## src/rtl/instr_encoder.sv

```systemverilog
// Instruction encoder/loader: packs decoded fields into 16-bit words, buffers them and writes them into instruction memory.
// Optional illegal-opcode filtering is enabled with `define ENC_ILLEGAL_EN.
module instr_encoder #(
  parameter int          AW      = 8,
  parameter int          DEPTH   = 4,
  parameter logic [3:0]  HALT_OP = 4'hF,
  parameter logic [3:0]  MAX_OP  = 4'hB
) (
  input  logic          clk,
  input  logic          rst,
  input  logic          clear,
  input  logic          in_valid,
  output logic          in_ready,
  input  logic [3:0]    opcode,
  input  logic [3:0]    rd,
  input  logic [3:0]    rs,
  input  logic [3:0]    rt,
  input  logic          imm_sel,
  input  logic [7:0]    imm,
  output logic          mem_we,
  output logic [AW-1:0] mem_addr,
  output logic [15:0]   mem_wdata,
  input  logic          mem_ready,
  output logic          done,
  output logic          err
);

  localparam int PW = $clog2(DEPTH);
  localparam logic [PW:0] CNT_FULL = (PW+1)'(DEPTH);
  localparam logic [PW:0] CNT_ONE  = (PW+1)'(1);

  generate
    if (MAX_OP >= HALT_OP || DEPTH < 2 || (DEPTH & (DEPTH - 1)) != 0) begin : g_bad_cfg
      $error("instr_encoder: invalid parameter set");
    end
  endgenerate

  typedef enum logic [1:0] {S_LOAD, S_DRAIN, S_DONE} state_t;

  state_t        r_state;
  logic [15:0]   r_fifo [DEPTH];
  logic [PW:0]   r_wr_ptr;
  logic [PW:0]   r_rd_ptr;
  logic [AW-1:0] r_addr;

  logic          w_restart;
  logic [PW:0]   w_count;
  logic          w_empty;
  logic          w_full;
  logic [15:0]   w_word;
  logic          w_accept;
  logic          w_illegal;
  logic          w_push;
  logic          w_pop;

  assign w_restart = !rst || clear;
  assign w_count   = r_wr_ptr - r_rd_ptr;
  assign w_empty   = (w_count == '0);
  assign w_full    = (w_count == CNT_FULL);
  assign w_word    = imm_sel ? {opcode, rd, imm} : {opcode, rd, rs, rt};

  assign in_ready  = !w_full && (r_state == S_LOAD);
  assign w_accept  = in_valid && in_ready;

`ifdef ENC_ILLEGAL_EN
  logic r_err;
  assign w_illegal = (opcode > MAX_OP) && (opcode < HALT_OP);
  assign err       = r_err;

  always_ff @(posedge clk) begin
    if (w_restart) begin
      r_err <= 1'b0;
    end else if (w_accept && w_illegal) begin
      r_err <= 1'b1;
    end
  end
`else
  assign w_illegal = 1'b0;
  assign err       = 1'b0;
`endif

  assign w_push = w_accept && !w_illegal;

  // The write strobe is masked during restart so a dropped head is never committed.
  assign mem_we    = !w_empty && (r_state != S_DONE) && !w_restart;
  assign w_pop     = mem_we && mem_ready;
  assign mem_addr  = r_addr;
  assign mem_wdata = w_empty ? 16'h0000 : r_fifo[r_rd_ptr[PW-1:0]];
  assign done      = (r_state == S_DONE);

  always_ff @(posedge clk) begin
    if (w_push) begin
      r_fifo[r_wr_ptr[PW-1:0]] <= w_word;
    end
  end

  always_ff @(posedge clk) begin
    if (w_restart) begin
      r_state  <= S_LOAD;
      r_wr_ptr <= '0;
      r_rd_ptr <= '0;
      r_addr   <= '0;
    end else begin
      if (w_push) begin
        r_wr_ptr <= r_wr_ptr + CNT_ONE;
      end
      if (w_pop) begin
        r_rd_ptr <= r_rd_ptr + CNT_ONE;
        r_addr   <= r_addr + AW'(1);
      end
      case (r_state)
        S_LOAD: begin
          if (w_accept && opcode == HALT_OP) begin
            r_state <= S_DRAIN;
          end
        end
        // HALT is the last word pushed, so popping the final entry commits it.
        S_DRAIN: begin
          if (w_pop && w_count == CNT_ONE) begin
            r_state <= S_DONE;
          end
        end
        S_DONE:  r_state <= S_DONE;
        default: r_state <= S_LOAD;
      endcase
    end
  end

endmodule
```

## config.mk

```make
export PLATFORM = asap7
export DESIGN_NAME = instr_encoder
export DESIGN_NICKNAME = d
export VERILOG_FILES = /design/src/rtl/instr_encoder.sv
export SDC_FILE = /design/constraint.sdc
export NUM_CORES = 1
export LEC_CHECK = 0
export ABC_AREA = 0
export BUFFER_PORTS_ARGS = -buffer_cell BUFx4_ASAP7_75t_R
export CAP_MARGIN = 25
export CORE_MARGIN = 1
export CORE_UTILIZATION = 53
export CORNER = TC
export CTS_CLUSTER_DIAMETER = 10
export DETAILED_ROUTE_END_ITERATION = 8
export PLACE_DENSITY = 0.83
export SYNTH_ARGS = -nofsm -noshare
export SYNTH_HDL_FRONTEND = slang
export SYNTH_SLANG_ARGS = --single-unit
```

## constraint.sdc

```tcl
# times in ps, capacitances in fF
create_clock -name clk -period 330 [get_ports clk]
set_input_delay 49.5 -clock clk [delete_from_list [all_inputs] [get_ports clk]]
set_output_delay 49.5 -clock clk [all_outputs]
set_load 1 [all_outputs]
```

==> results of run 1 <==
power by group through the flow:
stage,clock network [W],registers (W),logic (W)
after floorplan,0,0.000403,0.000137
after global placement,0,0.000405,0.000161
after detailed placement,0,0.000406,0.000164
after CTS,0.000178,0.000396,0.000180
after global routing,0.000187,0.000411,0.000204
final,0.000179,0.000408,0.000195
cell usage after synthesis (all sizes together):
library cell / count / area, µm²
OR3: 4 / 0.350
TIELO: 1 / 0.0437
AND4: 1 / 0.102
OR2: 4 / 0.350
AOI21: 6 / 0.700
AND5: 2 / 0.233
XOR2: 1 / 0.160
FA: 1 / 0.204
NOR2: 1 / 0.0875
XNOR2: 7 / 1.17
NOR3: 1 / 0.160
AO21: 15 / 1.31
AND3: 10 / 0.919
AO211: 4 / 0.933
AOI211: 1 / 0.175
OA211: 36 / 4.20
DFFHQN: 82 / 23.9
AND2: 16 / 1.46
NAND3: 1 / 0.292
BUF: 28 / 2.39
INV: 53 / 2.33
NAND2: 107 / 9.42
OA21: 84 / 8.57
per-stage QoR:
step	power [W]	instances	util [%]	area [µm²]	setup slack (ps)
2_1_floorplan	0.000541	466	-	60.0	-13.2
3_3_place_gp	0.000567	591	62.4	67.4	-7.62
3_5_place_dp	0.000570	591	62.4	67.4	-13.6
4_1_cts	0.000755	621	67.4	72.8	-62.6
5_1_grt	0.000802	626	70.5	76.2	-72.5
6_report	0.000782	626	70.5	76.2	-59.4
critical path: stages, from the launching register on:
cell and delay, ps:
DFFHQNx1 64, INVx2 14, NAND2x1 13, FAx1 30
XNOR2x1 29, XNOR2x2 49, OR2x2 34, OA21x2 22
BUFx6f 17
cell type report:
| class | instances | area [µm²] |
|---|---|---|
| flip-flops and latches | 82 | 23.9 |
| fillers | 501 | 31.8 |
| repair buffers | 93 | 11.1 |
| tie cells | 1 | 0.0437 |
| clock buffers | 14 | 1.46 |
| inverters | 53 | 2.36 |
| multi-input cells | 305 | 34.9 |
| clock inverters | 2 | 0.175 |
| well taps | 76 | 2.22 |
worst max path at each step:
stage | startpoint | to | slack (ps) | cells after the start
final | r_rd_ptr[0] | mem_wdata[7] | -59 | 8
after global routing | r_rd_ptr[0] | mem_wdata[8] | -73 | 8
after CTS | r_rd_ptr[0] | mem_wdata[15] | -63 | 8
after detailed placement | r_rd_ptr[0] | mem_we | -14 | 8
after global placement | r_rd_ptr[0] | mem_addr[5] | -8 | 9
after floorplan | r_rd_ptr[0] | mem_wdata[10] | -13 | 9
cell families after synthesis:
| group | share of synthesized area [%] |
|---|---|
| flops | 40.2 |
| other cells | 0.0735 |
| buf+inv | 7.94 |
| compound gates | 26.7 |
| fa+ha+maj | 0.343 |
| xor+xnor | 2.23 |
| simple gates | 22.5 |
routing by layer:
| metal | GRT usage (%) | part of all wire [%] | up-vias |
|---|---|---|---|
| M5 | 3.49 | 4.6 | 0 |
| M6 | 0 | 0 | 0 |
| M7 | 0 | 0 | - |
| M3 | 19.3 | 51 | 228 |
| M4 | 2.27 | 9.6 | 58 |
| M1 | - | - | 1684 |
| M2 | 19.1 | 35 | 2232 |
repair_timing:
| action | in CTS | in global routing |
|---|---|---|
| setup buffers | 5 | 2 |
| gates cloned | 9 | 3 |
| hold buffers | 0 | 0 |
| pin swaps | 9 | 6 |
| setup endpoints to repair | 64 | 100 |
| gates resized for setup | 70 | 50 |
flip-flops by register name (all words and copies together) (netlist names), named ones only:
signal and flops:
r_fifo 64, r_rd_ptr 3, mem_addr 8, r_wr_ptr 3, r_state 2
==> results_dict.tcl, run 1 <==
set metrics [dict create \
    via_per_inst 6.71 \
    routed-wl-m3_um 615 \
    yosysWarnings 1 \
    min_period_over_period_pct 118 \
    cts_sinks 82 \
    die_w_um 12.6 \
    overflow 0 \
    criticalPathCategory "flop to output pin" \
    gp_congestion 0.516 \
    htreeDepth 3 \
    wl_m4_um 116 \
    slew_violations 0 \
    drc 0 \
    hold_depth 2 \
    syn-cell-area_um2 59.5 \
    synthCells 466 \
    fin_setup_tns_ps -3289 \
    cts.clk_slew.worst_paths_ps 41 \
    reg2reg_from "r_rd_ptr[0]" \
    grt_pass1_vias 4055 \
    arrival_ps 340 \
    io_buffer_count 56 \
    reg2reg_slack_ps -37 \
    critPathRequiredTime_ps 281 \
    hold_path_startpoint "opcode[2]" \
    finalClockSkew_ps 6.84 \
    grt_pass1_wl_mm 1.89 \
    rows 38 \
    grt_max_degree 65 \
    crit_path_end_kind "output pin" \
    pwr-share-seq_pct 52.2 \
    drt-wirelength-per-cell_um 1.93 \
    nets 576 \
    worst-slew-pin-transition_ps 123 \
    die_area_um2 159 \
    status "finished with violations" \
    ant_nets 0 \
    drt_iter0_markers 92 \
    area_growth_pct 28.1 \
    power_density_nw_per_um2 10300 \
    avgSynthCellArea_um2 0.128 \
    initial_utilization_pct 55.0 \
    core_um2 108 \
    dp_hpwl_um 737 \
    fp.dieH_um 12.6 \
    internal-power_w 0.000565 \
    hold_path_class "input port to flop" \
    final_common_cell "OA21x2" \
    violations "negative setup slack" \
    root_buffer "BUFx2" \
    hold_end "r_fifo[3][14]" \
    cts_tree "done" \
    critPathMaxFanout 5 \
    cts_buffers 9 \
    via_count 4202 \
    reg2reg_depth 11 \
    rr_endpoint "r_fifo[3][9]" \
    clock_latency_ps 67 \
    maxSlewHeadroom_pct 61.7 \
    p_sw_w 0.000217 \
    wirelength_mm 1.21 \
    synth_seq_cells 82 \
    holdWs_ps 8.90 \
    antenna_cells 0 \
    grtUsageTotal_pct 9.10 \
    drv_cap 0 \
    final_cell_mix "OA21x2, DFFHQNx1, NAND2x2, INVx1, NAND2x1" \
    wl_m2_um 419 \
    io_pins 58 \
    peakVddDrop_mv 5.19 \
    fmax_ghz 2.57 \
    combPwrFrac_pct 25.0 \
    startpoint_type "flop" \
    synth_cell_types 31 \
    timing.final.crit_period_ps 389 \
    dr.pass1.iters 3 \
    switching_share_pct 27.8 \
    setup_ws_ps -59.4 \
    cellLeakagePower_nw 78.2 \
    synth.net_count 497 \
    finalHoldViolCount 0 \
    rsz0062_at_grt "yes" \
    finalSetupViolCount 100 \
    clkPwrFrac_pct 22.8 \
    synth_seq_area_share_pct 40.2 \
    drive_above_1_share_pct 60.2 \
    clockBufferDepth 2 \
]
Power figures use the tool's default switching activity.
==> run 2: changes to the inputs <==
--- a/config.mk
+++ b/config.mk
@@ -9,11 +9,11 @@
 export BUFFER_PORTS_ARGS = -buffer_cell BUFx4_ASAP7_75t_R
 export CAP_MARGIN = 25
 export CORE_MARGIN = 1
-export CORE_UTILIZATION = 53
+export CORE_UTILIZATION = 49
 export CORNER = TC
 export CTS_CLUSTER_DIAMETER = 10
 export DETAILED_ROUTE_END_ITERATION = 8
-export PLACE_DENSITY = 0.83
+export PLACE_DENSITY = 0.78
 export SYNTH_ARGS = -nofsm -noshare
 export SYNTH_HDL_FRONTEND = slang
 export SYNTH_SLANG_ARGS = --single-unit
==> results_dict.tcl, run 2 (synthesis results as in run 1) <==
set metrics [dict create \
    via_per_inst 6.81 \
    max_stage_delay_ps 59 \
    drt-wirelength-per-cell_um 1.95 \
    min_period_over_period_pct 116 \
    root_buffer "BUFx4" \
    gp_congestion 0.514 \
    via_count 4327 \
    final_common_cell "OA21x2" \
    area_growth_pct 29.7 \
    utilization_pct 65.2 \
    reg2reg_from "r_rd_ptr[0]" \
    grtUsageTotal_pct 8.12 \
    grt.busiest_layer "M2" \
    hold_end "r_fifo[3][9]" \
    hold_path_startpoint "rd[1]" \
    reg2reg_depth 11 \
    cts_tree "done" \
    dp_slack_ps -12.3 \
    nets 582 \
    fp.dieH_um 13.0 \
    io_pins 58 \
    dp_hpwl_um 724 \
    setup_ws_ps -54.4 \
    critPathRequiredTime_ps 281 \
    grt_max_degree 65 \
    rows 40 \
    antenna_cells 0 \
    largest_reg_flops 64 \
    ant_nets 0 \
    clock_latency_ps 63 \
    rr_endpoint "r_fifo[3][10]" \
    fillers 563 \
    cellLeakagePower_nw 81.5 \
    drt_iter0_markers 103 \
    core_um2 118 \
    cts.clk_slew.worst_paths_ps 25 \
    slew_violations 0 \
    power_density_nw_per_um2 10600 \
    drive_above_1_share_pct 57.8 \
    io_buffer_count 56 \
    timing.final.crit_period_ps 384 \
    wirelength_mm 1.24 \
    hold_depth 2 \
    finalClockSkew_ps 3.39 \
    reg2reg_slack_ps -34 \
    die_w_um 13.0 \
    overflow 0 \
    die_area_um2 169 \
    crit_path_end_kind "output pin" \
    grt_pass1_wl_mm 1.76 \
    worst-slew-pin-transition_ps 140 \
    crit_slowest_cell "DFFHQNx1" \
    dr.pass1.iters 4 \
    critPathMaxFanout 5 \
    startpoint_type "flop" \
    p_total_w 0.000818 \
    hold_path_class "input port to flop" \
    path_cells "INVx2 > NAND2x1 > FAx1 > XNOR2x1 > XNOR2x2 > OR2x6 > OA21x2 > BUFx6f" \
    drc 0 \
    criticalPathCategory "flop to output pin" \
    htreeDepth 3 \
    drv_cap 0 \
    final_cell_mix "OA21x2, DFFHQNx1, NAND2x1, INVx1, BUFx4" \
    m4_usage_pct 1.87 \
    maxSlewHeadroom_pct 56.3 \
    rsz0062_at_grt "yes" \
    fmax_ghz 2.60 \
    peakVddDrop_mv 5.63 \
    clockBufferDepth 2 \
    use_m2_pct 18.6 \
    violations "negative setup slack" \
    finalSetupViolCount 99 \
    status "finished with violations" \
    use_m3_pct 16.2 \
    arrival_ps 335 \
    cts_sinks 82 \
    initial_utilization_pct 50.2 \
    finalHoldViolCount 0 \
    grt_pass1_vias 3787 \
    cts_buffers 9 \
]
==> run 2: worst max-delay path by stage <==
stage                    endpoint        start  slack, ps  cells after the start
finish               mem_wdata[6]  r_rd_ptr[0]        -54                      8
global route         mem_wdata[6]  r_rd_ptr[0]        -65                      8
CTS                  mem_wdata[6]  r_rd_ptr[0]        -56                      8
detailed placement    r_rd_ptr[0]  r_rd_ptr[0]        -12                      9
global placement      mem_addr[5]  r_rd_ptr[0]         -8                      9
floorplan           mem_wdata[10]  r_rd_ptr[0]        -13                      9
==> run 2: layer usage <==
layer	routed length, µm	share of wire, %	vias to the layer above
M7	0	0	-
M6	0	0	0
M5	36	2.9	0
M4	99	8.0	50
M3	643	52	221
M2	460	37	2363
M1	-	-	1693
==> run 2: area by class of cell <==
cell class | instances | area [µm²] | share of cell area, %
Clock inverter | 2 | 0.146 | 0.189
Clock buffer | 13 | 1.97 | 2.55
Multi-Input combinational cell | 305 | 34.1 | 44.2
Sequential cell | 82 | 23.9 | 31.0
Tie cell | 1 | 0.0437 | 0.0567
Timing Repair Buffer | 99 | 12.3 | 16.0
Tap cell | 80 | 2.33 | 3.02
Inverter | 53 | 2.36 | 3.06
==> run 2: what timing repair did <==
item	4_1_cts	5_1_grt
endpoints found under the setup margin	42	100
pin swaps	6	4
setup buffers	5	3
hold buffers	0	0
resized for setup	58	66
cloned	6	11
==> run 2: critical path: cells and delay by family (launching register included) <==
kind | cells | cell delay (ps)
buf+inv | 2 | 31
flops | 1 | 59
simple gates | 2 | 49
xor+xnor | 2 | 79
fa+ha+maj | 1 | 31
compound gates | 1 | 21
==> run 2: power breakdown <==
| part | switching (W) | internal (W) |
|---|---|---|
| combinational | 0.0000655 | 0.000127 |
| sequential | 0.0000451 | 0.000360 |
| clock | 0.000100 | 0.000120 |
| total | 0.000211 | 0.000607 |
==> run 2: metrics by stage <==
stage | cells | area (µm²) | TNS (ps) | hold WS (ps)
final | 635 | 77.1 | -3026 | 16.8
after global routing | 635 | 77.1 | -3856 | 12.7
after CTS | 621 | 72.4 | -2448 | 15.0
after detailed placement | 595 | 67.5 | -208 | 53.2
after global placement | 595 | 67.5 | -115 | 52.5
after floorplan | 466 | 60.0 | -152 | 51.4
